<file path="config.mk">
export PLATFORM = ihp-sg13g2
export DESIGN_NAME = seq_dispense_timer
export DESIGN_NICKNAME = d
export VERILOG_FILES = /design/src/rtl/seq_dispense_timer.sv
export SDC_FILE = /design/constraint.sdc
export NUM_CORES = 1
export LEC_CHECK = 0
export CORE_MARGIN = 24
export CORE_UTILIZATION = 64
export CTS_BUF_LIST = sg13g2_buf_4 sg13g2_buf_8 sg13g2_buf_16
export DETAILED_ROUTE_END_ITERATION = 7
export DONT_BUFFER_PORTS = 1
export PLACE_DENSITY = 0.84
export SLEW_MARGIN = 20
export SYNTH_ARGS = -nofsm -noshare
export SYNTH_HDL_FRONTEND = slang
export SYNTH_SLANG_ARGS = --single-unit
</file>
<file path="constraint.sdc">
create_clock -name clk -period 1.93 [get_ports clk]
set_input_delay 0.2895 -clock clk [delete_from_list [all_inputs] [get_ports clk]]
set_output_delay 0.2895 -clock clk [all_outputs]
set_load 0.02 [all_outputs]
</file>
<file path="src/rtl/seq_dispense_timer.sv">
// Multi-channel dispense timer: runs motors for per-channel tick counts, sequentially or in parallel.
// Optional feature macro: SEQ_DISPENSE_PAUSE_EN adds a pause input that freezes a run in progress.
//
// state | meaning
// IDLE  | waiting for start; flags hold the result of the last run
// LOAD  | snapshot ciclos into counters, clear prescaler, select channel 0
// RUN   | prescaler ticking, counters decrementing, motors driven
// DONE  | one-cycle done pulse, then back to IDLE
module seq_dispense_timer #(
    parameter int N_CH     = 3,
    parameter int CNT_W    = 5,
    parameter int TICK_DIV = 4,
    parameter int MODE     = 0
) (
    input  logic                    clk,
    input  logic                    reset,
    input  logic                    start,
    input  logic                    abort,
`ifdef SEQ_DISPENSE_PAUSE_EN
    input  logic                    pause,
`endif
    input  logic [N_CH*CNT_W-1:0]   ciclos,
    output logic [N_CH-1:0]         motor,
    output logic [N_CH-1:0]         flags,
    output logic                    busy,
    output logic                    done
);

    localparam int PW = (TICK_DIV > 1) ? $clog2(TICK_DIV) : 1;
    localparam int SW = (N_CH > 1) ? $clog2(N_CH) : 1;

    typedef enum logic [1:0] {IDLE, LOAD, RUN, DONE} state_t;

    state_t           state, state_n;
    logic [PW-1:0]    presc, presc_n;
    logic [SW-1:0]    sel, sel_n;
    logic [CNT_W-1:0] cnt   [N_CH];
    logic [CNT_W-1:0] cnt_n [N_CH];
    logic [N_CH-1:0]  flags_n, motor_n;
    logic             pause_i, tick, hold, any_run;

`ifdef SEQ_DISPENSE_PAUSE_EN
    assign pause_i = pause;
`else
    assign pause_i = 1'b0;
`endif

    assign tick = (presc == PW'(TICK_DIV - 1));
    assign busy = (state == LOAD) || (state == RUN);
    assign done = (state == DONE);

    always_comb begin
        state_n = state;
        presc_n = presc;
        sel_n   = sel;
        flags_n = flags;
        cnt_n   = cnt;
        motor_n = '0;
        hold    = 1'b0;
        any_run = 1'b0;
        if (abort) begin
            state_n = IDLE;
            presc_n = '0;
            sel_n   = '0;
            flags_n = '0;
            for (int i = 0; i < N_CH; i++) cnt_n[i] = '0;
        end else begin
            case (state)
                IDLE: begin
                    if (start) begin
                        state_n = LOAD;
                        flags_n = '0;
                    end
                end
                LOAD: begin
                    for (int i = 0; i < N_CH; i++) cnt_n[i] = ciclos[i*CNT_W +: CNT_W];
                    presc_n = '0;
                    sel_n   = '0;
                    state_n = RUN;
                end
                RUN: begin
                    if (!pause_i) begin
                        if (MODE == 0) begin
                            // an exhausted selected channel costs one cycle to flag and move on
                            if (cnt[sel] == '0) begin
                                flags_n[sel] = 1'b1;
                                presc_n      = '0;
                                if (sel != SW'(N_CH - 1)) sel_n = sel + SW'(1);
                            end else begin
                                presc_n = tick ? '0 : presc + PW'(1);
                                if (tick) begin
                                    cnt_n[sel] = cnt[sel] - CNT_W'(1);
                                    if (cnt[sel] == CNT_W'(1)) flags_n[sel] = 1'b1;
                                end
                            end
                        end else begin
                            for (int i = 0; i < N_CH; i++) begin
                                if (cnt[i] == '0) begin
                                    flags_n[i] = 1'b1;
                                end else begin
                                    any_run = 1'b1;
                                    if (tick) begin
                                        cnt_n[i] = cnt[i] - CNT_W'(1);
                                        if (cnt[i] == CNT_W'(1)) flags_n[i] = 1'b1;
                                    end
                                end
                            end
                            if (any_run) presc_n = tick ? '0 : presc + PW'(1);
                        end
                        if (&flags_n) state_n = DONE;
                    end
                end
                DONE: state_n = IDLE;
                default: state_n = IDLE;
            endcase
        end
        // motors follow the next-cycle channel selection so they rise on the LOAD/advance edge
        hold = pause_i && (state == RUN) && (state_n == RUN);
        for (int i = 0; i < N_CH; i++) begin
            motor_n[i] = (state_n == RUN) && (cnt_n[i] != '0) &&
                         ((MODE != 0) || (sel_n == SW'(i))) && !hold;
        end
    end

    always_ff @(posedge clk or negedge reset) begin
        if (!reset) begin
            state <= IDLE;
            presc <= '0;
            sel   <= '0;
            flags <= '0;
            motor <= '0;
            for (int i = 0; i < N_CH; i++) cnt[i] <= '0;
        end else begin
            state <= state_n;
            presc <= presc_n;
            sel   <= sel_n;
            flags <= flags_n;
            motor <= motor_n;
            cnt   <= cnt_n;
        end
    end

endmodule

</file>
==> flow_metrics.env, run 1 <==
export IMPL_status="finished, final reports clean"
export IMPL_dpl_hpwl_um=6810
export IMPL_slew_violations=0
export IMPL_critical_path_peak_fanout=8
export IMPL_r2r_end="motor[0]"
export IMPL_rsz0062_at_grt="false"
export IMPL_cts_tree="built"
export IMPL_yosysWarnings=1
export IMPL_critPathArrivalTime_ns=1.92
export IMPL_clockRootBuffer="buf_4"
export IMPL_hold_viol=0
export IMPL_diodes=0
export IMPL_yosys_register_bits=27
export IMPL_clock_sinks=27
export IMPL_yosys_cell_types_count=29
export IMPL_tns_ns=0
export IMPL_yosys_area_top_type="dfrbpq_1"
export IMPL_initial_core_util_pct=69.2
export IMPL_die_h_um=125
export IMPL_peakVddDrop_mv=2.46
export IMPL_cts_buffers=5
export IMPL_syn2layout_area_growth_pct=4.11
export IMPL_grt_pass1_vias=2087
export IMPL_numPortBuffers=0
export IMPL_cts_max_level=2
export IMPL_wire_per_inst_um=30.0
export IMPL_ios=27
export IMPL_vias=2240
export IMPL_wirelength_um=8800
export IMPL_dieArea_um2=15700
export IMPL_ys_seq_area_share_pct=34.4
export IMPL_relSlewSlack_pct=87.5
export IMPL_grt_max_degree=28
export IMPL_nets=313
export IMPL_skew_ns=0.00629
export IMPL_p_per_area_nw_per_um2=318
export IMPL_drtIter0Drc=192
export IMPL_tightest_slew_ns=0.314
export IMPL_clkLatencyLatePin_ns=0.20
export IMPL_dr_pass1_iters=5
export IMPL_crit_path_start_kind="flop"
export IMPL_crit_path_end_kind="flop"
export IMPL_drv_fanout=0
export IMPL_grt_pass1_wl_um=13800
export IMPL_place_congestion=0.552
export IMPL_period_share_pct=95.4
export IMPL_worstSetupEndpoint="motor[0]"
export IMPL_vias_per_cell=7.65
export IMPL_drv_cap=0
export IMPL_taps=0
export IMPL_fin_hold_ws_ns=0.137
export IMPL_required_ns=2.01
export IMPL_core_area_um2=5550
export IMPL_clkTransAtPathRegs_ns=0.05
export IMPL_min_path_type="in2reg"
export IMPL_drive_gt1_share_pct=3.75
export IMPL_antenna_left=0
export IMPL_grt_usage_pct=7.78
export IMPL_fin_crit_ns=1.84
export IMPL_grt_overflow=0
export IMPL_synth_area_leaders="dfrbpq_1 (34%), mux2_1 (14%), nor2_1 (5.9%), a21oi_1 (5.7%), nand2_1 (4.0%)"
export IMPL_die_x_um=125
export IMPL_r2r_slack_ns=0.09
export IMPL_crit_reg2reg_launch="sel[1]"
export IMPL_drcViolationCount=0
export IMPL_crit_type="reg2reg"
export IMPL_synth_top_cell_area_share_pct=34.4
export IMPL_synthesis_area_um2=3840
export IMPL_avgSynthCellArea_um2=14.1
export IMPL_setup_viol=0
export IMPL_cts_buffer_depth=2
export IMPL_crit_start="sel[1]"
export IMPL_fmax_mhz=543
export IMPL_p_leak_nw=111
export IMPL_synth_fp_nets=292
export IMPL_holdBufCountCts=0
export IMPL_num_rows=19
export IMPL_antenna_found_initial=0
export IMPL_syn_inst=273
export IMPL_worstRegToRegCells=8
[cells in the final DEF, fill, tap and decap left out]
cell type / netlist / layout
a21o_1: 3 / 3
nand3_1: 11 / 11
and4_1: 3 / 3
nor2b_2: 1 / 1
nor4_1: 4 / 4
buf_4: 1 / 5
buf_2: 1 / 2
nor2b_1: 10 / 10
buf_1: 12 / 27
inv_1: 14 / 15
nor3_1: 11 / 11
nand2b_1: 8 / 8
a22oi_1: 14 / 14
nor2_1: 31 / 31
nand4_1: 5 / 5
nor4_2: 1 / 1
dfrbpq_1: 27 / 27
and2_1: 9 / 9
nand2_1: 21 / 21
o21ai_1: 16 / 16
mux2_1: 29 / 29
or4_1: 1 / 1
nand3b_1: 1 / 1
xnor2_1: 1 / 1
a221oi_1: 9 / 9
and3_1: 2 / 2
a21oi_1: 24 / 24
nor3_2: 2 / 2
[worst max-delay path, stage by stage (launching register included)]
cell	delay [ns]
dfrbpq_1	0.25
buf_2	0.16
mux2_1	0.20
mux2_1	0.22
nor3_2	0.29
mux2_1	0.17
a21oi_1	0.10
nor4_1	0.21
a21oi_1	0.10
[registers in the layout, indices dropped and copies added (netlist names)]
register,flops
sel,2
motor,3
flags,3
cnt,15
state,2
presc,2
[what timing repair did]
item                                    CTS  global route
resized for setup                         0             0
setup buffers                             0             5
endpoints found under the setup margin    0             1
[synth_stat cells, drive strengths merged]
cell	instances
mux2	29
o21ai	16
inv	14
xnor2	1
and3	2
nand2b	8
nor4	5
and4	3
a221oi	9
a22oi	14
dfrbpq	27
nand2	21
a21oi	24
nand4	5
a21o	3
or4	1
nand3b	1
nor2	31
and2	9
buf	15
nand3	11
nor2b	11
nor3	13
[per-layer routing]
metal | wire length [um] | vias up | global-route usage (%)
Metal2 | 4070 | 1049 | 19.0
Metal4 | 694 | 5 | 0
Metal1 | - | 1044 | -
Metal3 | 4020 | 142 | 12.8
Metal5 | 15 | - | 0
[worst min path at each step]
stage                  from  endpoint  slack, ns  depth (start not counted)
finish                abort  presc[1]       0.14                          1
global route          abort  presc[1]       0.12                          1
CTS                   abort  presc[1]       0.14                          1
detailed placement    abort  presc[1]       0.36                          1
global placement      abort  presc[1]       0.36                          1
floorplan           cnt[10]   cnt[10]       0.34                          2
[report_power, final]
| group | internal (mW) | switching [mW] | total (mW) |
|---|---|---|---|
| registers | 0.790 | 0.0253 | 0.815 |
| logic | 0.103 | 0.134 | 0.237 |
| clock network | 0.0976 | 0.122 | 0.220 |
| total | 0.991 | 0.281 | 1.27 |
[cells by family (layout without fill, tap and decap cells)]
kind of cell / Yosys count / after routing / share of synthesized area, %
AND/OR/NAND/NOR: 121 / 121 / 28.2
XOR/XNOR: 1 / 1 / 0.378
buffers and inverters: 29 / 49 / 5.48
AO/OA/AOI/OAI: 66 / 66 / 17.8
multiplexers: 29 / 29 / 13.7
flip-flops: 27 / 27 / 34.4
[area by class of cell]
class	count	area, um2
Multi-Input combinational cell	217	2310
Inverter	14	76.2
Clock inverter	1	5.44
Timing Repair Buffer	29	214
Fill cell	279	1550
Sequential cell	27	1320
Clock buffer	5	72.6
[metrics by stage]
step / setup slack (ns) / std cells / util, % / area [um2] / power (mW)
floorplan: 0.439 / 273 / - / 3840 / 0.990
global placement: 0.160 / 282 / 70.0 / 3880 / 1.04
detailed placement: 0.113 / 282 / 70.0 / 3880 / 1.04
CTS: 0.0657 / 288 / 71.4 / 3960 / 1.26
global route: 0.00272 / 293 / 72.0 / 4000 / 1.32
finish: 0.0889 / 293 / 72.0 / 4000 / 1.27
Note: power is estimated with default switching activity, not from simulation.
==> run 2, diff against run 1 <==
- CORE_ASPECT_RATIO: not set -> 0.8
- CORE_MARGIN: 24 -> 20
==> run 2 against run 1 <==
Flip-flop and latch count did not move. Die area is 12% lower. First-iteration DRC count increased by 22%. Routed wire length up 5.5%. Critical path type unchanged. Largest cell class unchanged.
==> flow_metrics.env, run 2 (synthesis results as in run 1) <==
export IMPL_placed_area_um2=3900
export IMPL_syn2layout_area_growth_pct=6.24
export IMPL_drv_cap=0
export IMPL_diodes=0
export IMPL_fin_crit_ns=1.81
export IMPL_wire_per_inst_um=30.9
export IMPL_vias_per_cell=7.57
export IMPL_r2r_slack_ns=0.12
export IMPL_slowest_delay_ns=0.29
export IMPL_crit_path_start_kind="flop"
export IMPL_core_area_um2=5550
export IMPL_critical_path_slowest_cell="dfrbpq_1"
export IMPL_worstSetupEndpoint="motor[0]"
export IMPL_grt_overflow=0
export IMPL_crit_start="sel[1]"
export IMPL_design_area_um2=4080
export IMPL_peakVddDrop_mv=4.17
export IMPL_hold_viol=0
export IMPL_die_h_um=109
export IMPL_largestRegisters="cnt (15), flags (3), motor (3)"
export IMPL_crit_type="reg2reg"
export IMPL_grt_pass1_wl_um=14100
export IMPL_grt_max_degree=28
export IMPL_p_sw_share_pct=22.5
export IMPL_drcViolationCount=0
export IMPL_min_path_type="in2reg"
export IMPL_final_common_cell="buf_1"
export IMPL_skew_ns=0.00799
export IMPL_p_int_mw=1.00
export IMPL_nets=320
export IMPL_die_x_um=127
export IMPL_wirelength_um=9280
export IMPL_instances_no_fill=300
export IMPL_worstRegToRegCells=9
export IMPL_cts_buffers=5
export IMPL_drive_gt1_share_pct=4.00
export IMPL_drtIter0Drc=235
export IMPL_vias=2270
export IMPL_clkTransAtPathRegs_ns=0.05
export IMPL_finalPower_mw=1.29
export IMPL_grt_pass1_vias=2178
export IMPL_critPathArrivalTime_ns=1.89
export IMPL_critical_path_peak_fanout=8
export IMPL_final_cell_mix="buf_1 (33), nor2_1 (31), mux2_1 (29)"
export IMPL_tightest_slew_ns=0.460
export IMPL_tns_ns=0
export IMPL_numPortBuffers=0
export IMPL_p_per_area_nw_per_um2=317
export IMPL_dieArea_um2=13800
export IMPL_num_rows=17
export IMPL_power_frac_clock_pct=17.1
export IMPL_dpl_hpwl_um=7050
export IMPL_fmax_mhz=551
export IMPL_ios=27
export IMPL_status="finished, final reports clean"
export IMPL_p_switching_uw=291
export IMPL_dr_pass1_iters=4
export IMPL_clock_sinks=27
export IMPL_slew_violations=0
export IMPL_cts_buffer_depth=2
export IMPL_drv_fanout=0
export IMPL_cts_tree="built"
export IMPL_taps=0
export IMPL_crit_path_end_kind="flop"
export IMPL_nFillCells=274
export IMPL_setup_viol=0
export IMPL_groute_layer_metal4_usage_pct=0.134
export IMPL_clkLatencyLatePin_ns=0.20
export IMPL_relSlewSlack_pct=81.6
export IMPL_use_metal2_pct=21.0
export IMPL_pwr_share_comb_pct=19.8
export IMPL_ctsResizeCount=0
export IMPL_grt_use_metal3_pct=15.4
export IMPL_grt_busiest_layer="Metal2"
export IMPL_dp_cells=285
export IMPL_clockRootBuffer="buf_4"
export IMPL_cts_max_level=2
export IMPL_crit_reg2reg_launch="sel[1]"
export IMPL_cpMostUsedCell="buf_1"
export IMPL_place_congestion=0.548
export IMPL_rsz0062_at_grt="false"
export IMPL_initial_core_util_pct=69.2
export IMPL_holdBufCountCts=0
export IMPL_required_ns=2.00
export IMPL_r2r_end="motor[0]"
export IMPL_top_register="cnt"
export IMPL_period_share_pct=94.0
export IMPL_p_leak_nw=107
export IMPL_crit_chain="buf_1 > nor2b_2 > a22oi_1 > buf_1 > nand2_1 > nor2_1 > o21ai_1 > nor4_1 > a21oi_1"
export IMPL_largest_reg_flops=15
export IMPL_power_frac_seq_pct=63.1
export IMPL_antenna_found_initial=0
export IMPL_antenna_left=0
export IMPL_grt_usage_pct=9.01
## run 2: cell count changes in the layout (fill, tap and decap cells not counted)
cell   previous run  this run
buf_8             0         2
buf_1            27        33
buf_2             2         1
## run 2: metal layers
| layer | share of wire (%) | routed length, um |
|---|---|---|
| Metal2 | 42 | 3930 |
| Metal3 | 49 | 4510 |
| Metal4 | 8.9 | 828 |
| Metal5 | 0.18 | 17 |
## run 2: power groups by stage
stage	Combinational (mW)	Clock, mW	Sequential [mW]
after global placement	0.222	0	0.826
after floorplan	0.176	0	0.813
after global routing	0.274	0.240	0.817
after CTS	0.228	0.223	0.815
final	0.256	0.221	0.816
after detailed placement	0.226	0	0.826
## run 2: worst max-delay path: cells and delay by family (launching register included)
kind,cells,cell delay [ns]
flip-flops,1,0.29
AO/OA/AOI/OAI,3,0.48
AND/OR/NAND/NOR,4,0.57
buffers and inverters,2,0.36
## run 2: worst min-delay path by stage
stage,from,slack (ns),cells past startpoint,to
2_1_floorplan,cnt[10],0.34,2,cnt[10]
3_3_place_gp,abort,0.35,1,presc[1]
3_5_place_dp,abort,0.36,1,presc[1]
4_1_cts,abort,0.15,1,presc[1]
5_1_grt,abort,0.16,1,presc[1]
6_report,abort,0.15,1,presc[1]
## run 2: area by class of cell
cell class                 count  area (um2)  area share [%]
sequential                    27        1320            32.4
inverter                      14        76.2            1.87
clock buffer                   5        72.6            1.78
multi-input combinational    217        2310            56.6
clock inverter                 1        5.44           0.133
timing repair buffer          36         296            7.25
## run 2: metrics by stage
step           hold WS (ns)  util, %  setup WS, ns
2_1_floorplan         0.336        -         0.439
3_3_place_gp          0.354     70.3         0.216
3_5_place_dp          0.356     70.3        0.0920
4_1_cts               0.147     71.7        0.0701
5_1_grt               0.159     73.5       0.00963
6_report              0.149     73.5         0.116
## run 2: repair_timing
action | CTS | global route
setup buffers | 0 | 9
endpoints found under the hold margin | 0 | 0
setup endpoints to repair | 0 | 3
==> run 3, diff against run 2 <==
- ABC_AREA: not set -> 1
- CORE_UTILIZATION: 64 -> 57
- PLACE_DENSITY: 0.84 -> 0.77
==> run 3 against run 2 <==
Flip-flop and latch count unchanged. Highest routed layer unchanged. Largest power group unchanged. Via count down 22%. Clock skew down 0.0027 ns. Critical endpoint is now motor[1].
==> flow_metrics.env, run 3 <==
export IMPL_clkLatencyLatePin_ns=0.20
export IMPL_drive_gt1_share_pct=13.0
export IMPL_nets=304
export IMPL_synth_top_cell_area_share_pct=38.9
export IMPL_seq_area_um2=1320
export IMPL_instances_no_fill=284
export IMPL_wirelength_um=6830
export IMPL_vias_per_cell=6.21
export IMPL_grt_usage_pct=6.91
export IMPL_antenna_found_initial=0
export IMPL_skew_ns=0.00527
export IMPL_multi_input_area_um2=1760
export IMPL_tns_ns=0
export IMPL_drcViolationCount=0
export IMPL_largest_reg_flops=15
export IMPL_peakVddDrop_mv=5.00
export IMPL_dr_pass1_iters=4
export IMPL_vias=1764
export IMPL_cpMostUsedCell="nand2_1"
export IMPL_nFillCells=320
export IMPL_yosys_cell_types_count=25
export IMPL_syn_inst=272
export IMPL_synth_fp_nets=291
export IMPL_largestRegisters="cnt (15), flags (3), motor (3)"
export IMPL_wl_metal3_um=3410
export IMPL_grt_pass1_vias=1739
export IMPL_dieArea_um2=13800
export IMPL_numPortBuffers=0
export IMPL_syn2layout_area_growth_pct=2.67
export IMPL_slowest_delay_ns=0.18
export IMPL_slew_violations=0
export IMPL_critical_path_peak_fanout=8
export IMPL_synthFlopType="dfrbpq_1"
export IMPL_cts_tree="built"
export IMPL_clockRootBuffer="buf_4"
export IMPL_taps=0
export IMPL_synthTopCellsByCount="nand2_1 (58), inv_1 (34), nor2_1 (32)"
export IMPL_wire_per_inst_um=24.0
export IMPL_drtIter0Drc=139
export IMPL_yosys_area_top_type="dfrbpq_1"
export IMPL_fin_hold_ws_ns=0.147
export IMPL_wl_metal2_um=3080
export IMPL_synthesis_area_um2=3400
export IMPL_setup_viol=0
export IMPL_initial_core_util_pct=61.6
export IMPL_cp_depth=17
export IMPL_ys_seq_area_share_pct=38.9
export IMPL_final_cell_mix="nand2_1 (58), inv_1 (35), nor2_1 (32)"
export IMPL_crit_type="reg2reg"
export IMPL_relSlewSlack_pct=84.6
export IMPL_avgSynthCellArea_um2=12.5
export IMPL_diodes=0
export IMPL_crit_path_end_kind="flop"
export IMPL_fmax_mhz=565
export IMPL_status="finished, final reports clean"
export IMPL_required_ns=2.00
export IMPL_place_congestion=0.524
export IMPL_num_rows=17
export IMPL_worstRegToRegCells=17
export IMPL_yosysWarnings=1
export IMPL_critPathArrivalTime_ns=1.84
export IMPL_synth_most_common_cell="nand2_1"
export IMPL_core_area_um2=5520
export IMPL_drv_fanout=0
export IMPL_dp_cells=276
export IMPL_grt_overflow=0
export IMPL_tightest_slew_ns=0.387
export IMPL_period_share_pct=91.8
export IMPL_antenna_left=0
export IMPL_min_path_type="in2reg"
export IMPL_crit_chain="buf_1 > nor2_2 > nand2_2 > nand2_1 > nor2b_2 > nand2_2 > nor2b_1 > nand3_1 > buf_4 > inv_2 > nand2_1 > o21ai_1 > nand2_1 > and2_1 > nor2_1 > nand2_1 > a21oi_1"
export IMPL_grt_max_degree=28
export IMPL_clock_sinks=27
export IMPL_ios=27
export IMPL_synth_area_leaders="dfrbpq_1 (39%), nand2_1 (12%), nand3_1 (8.3%), nor2_1 (6.8%), inv_1 (5.4%)"
export IMPL_die_h_um=109
export IMPL_fin_crit_ns=1.77
export IMPL_dr_wl_metal4_um=309
export IMPL_cts_max_level=2
export IMPL_hold_viol=0
export IMPL_p_per_area_nw_per_um2=338
export IMPL_critical_path_slowest_cell="dfrbpq_1"
export IMPL_clkTransAtPathRegs_ns=0.05
export IMPL_yosys_register_bits=27
export IMPL_whs_path_depth=1
export IMPL_final_core_util_pct=63.2
export IMPL_drv_cap=0
export IMPL_top_register="cnt"
export IMPL_die_x_um=126
export IMPL_p_leak_nw=135
export IMPL_r2r_slack_ns=0.16
export IMPL_cts_buffers=5
export IMPL_final_common_cell="nand2_1"
export IMPL_crit_path_start_kind="flop"
export IMPL_cp_top_family="simple AND/OR/NAND/NOR gates"
export IMPL_dpl_hpwl_um=5380
export IMPL_path_buf_inv=3
export IMPL_finalPower_mw=1.18
export IMPL_grt_pass1_wl_um=10700
export IMPL_cts_buffer_depth=2
==> run 3: changes by cell type after synthesis, sizes merged, moves of 6 or more <==
cell,delta
mux2,-29
a221oi,-9
nor3,-6
buf,-9
nand2,+47
nor2b,-6
inv,+26
and2,-8
nor2,+7
o21ai,-10
nand3,+20
a21oi,-9
==> run 3: where the power goes <==
part / total [mW] / switching [mW] / internal (mW)
sequential: 0.797 / 0.0123 / 0.785
combinational: 0.167 / 0.111 / 0.0568
clock: 0.216 / 0.119 / 0.0975
total: 1.18 / 0.242 / 0.939
==> run 3: final timing paths <==
| kind | endpoint | start |
|---|---|---|
| setup reg to reg | motor[1] | sel[0] |
| max in group asynchronous | flags[1] | reset |
| setup / recovery | motor[1] | sel[0] |
| hold / removal | cnt[13] | abort |
| hold reg to reg | presc[1] | presc[1] |
| min in group asynchronous | motor[2] | reset |
==> run 3: cells by family after synthesis <==
logic type | after synthesis | share of synthesized area [%]
flops | 27 | 38.9
compound gates | 37 | 11.0
simple gates | 159 | 39.2
buf+inv | 46 | 9.55
xor+xnor | 3 | 1.28
==> run 3: routing by layer <==
layer | vias to the layer above | part of all wire, % | track usage [%]
Metal5 | - | 0.40 | 0
Metal3 | 57 | 50 | 12.5
Metal2 | 783 | 45 | 15.4
Metal4 | 4 | 4.5 | 0
Metal1 | 920 | - | -
==> run 3: final cells by class <==
| class | count | share of cell area (%) |
|---|---|---|
| Sequential cell | 27 | 37.9 |
| Inverter | 40 | 6.65 |
| Multi-Input combinational cell | 199 | 50.4 |
| Timing Repair Buffer | 12 | 2.81 |
| Clock inverter | 1 | 0.156 |
| Clock buffer | 5 | 2.08 |
==> run 3: per-stage QoR <==
stage / instance area (um2) / setup WS [ns]
after floorplan: 3400 / 0.568
after global placement: 3380 / 0.155
after detailed placement: 3380 / 0.111
after CTS: 3460 / 0.0891
after global routing: 3490 / -0.0293
final: 3490 / 0.159
==> run 3: repair_timing <==
action | in CTS | in global routing
setup buffers | 0 | 2
gates resized for setup | 0 | 1
hold buffers | 0 | 0
endpoints found under the setup margin | 0 | 3
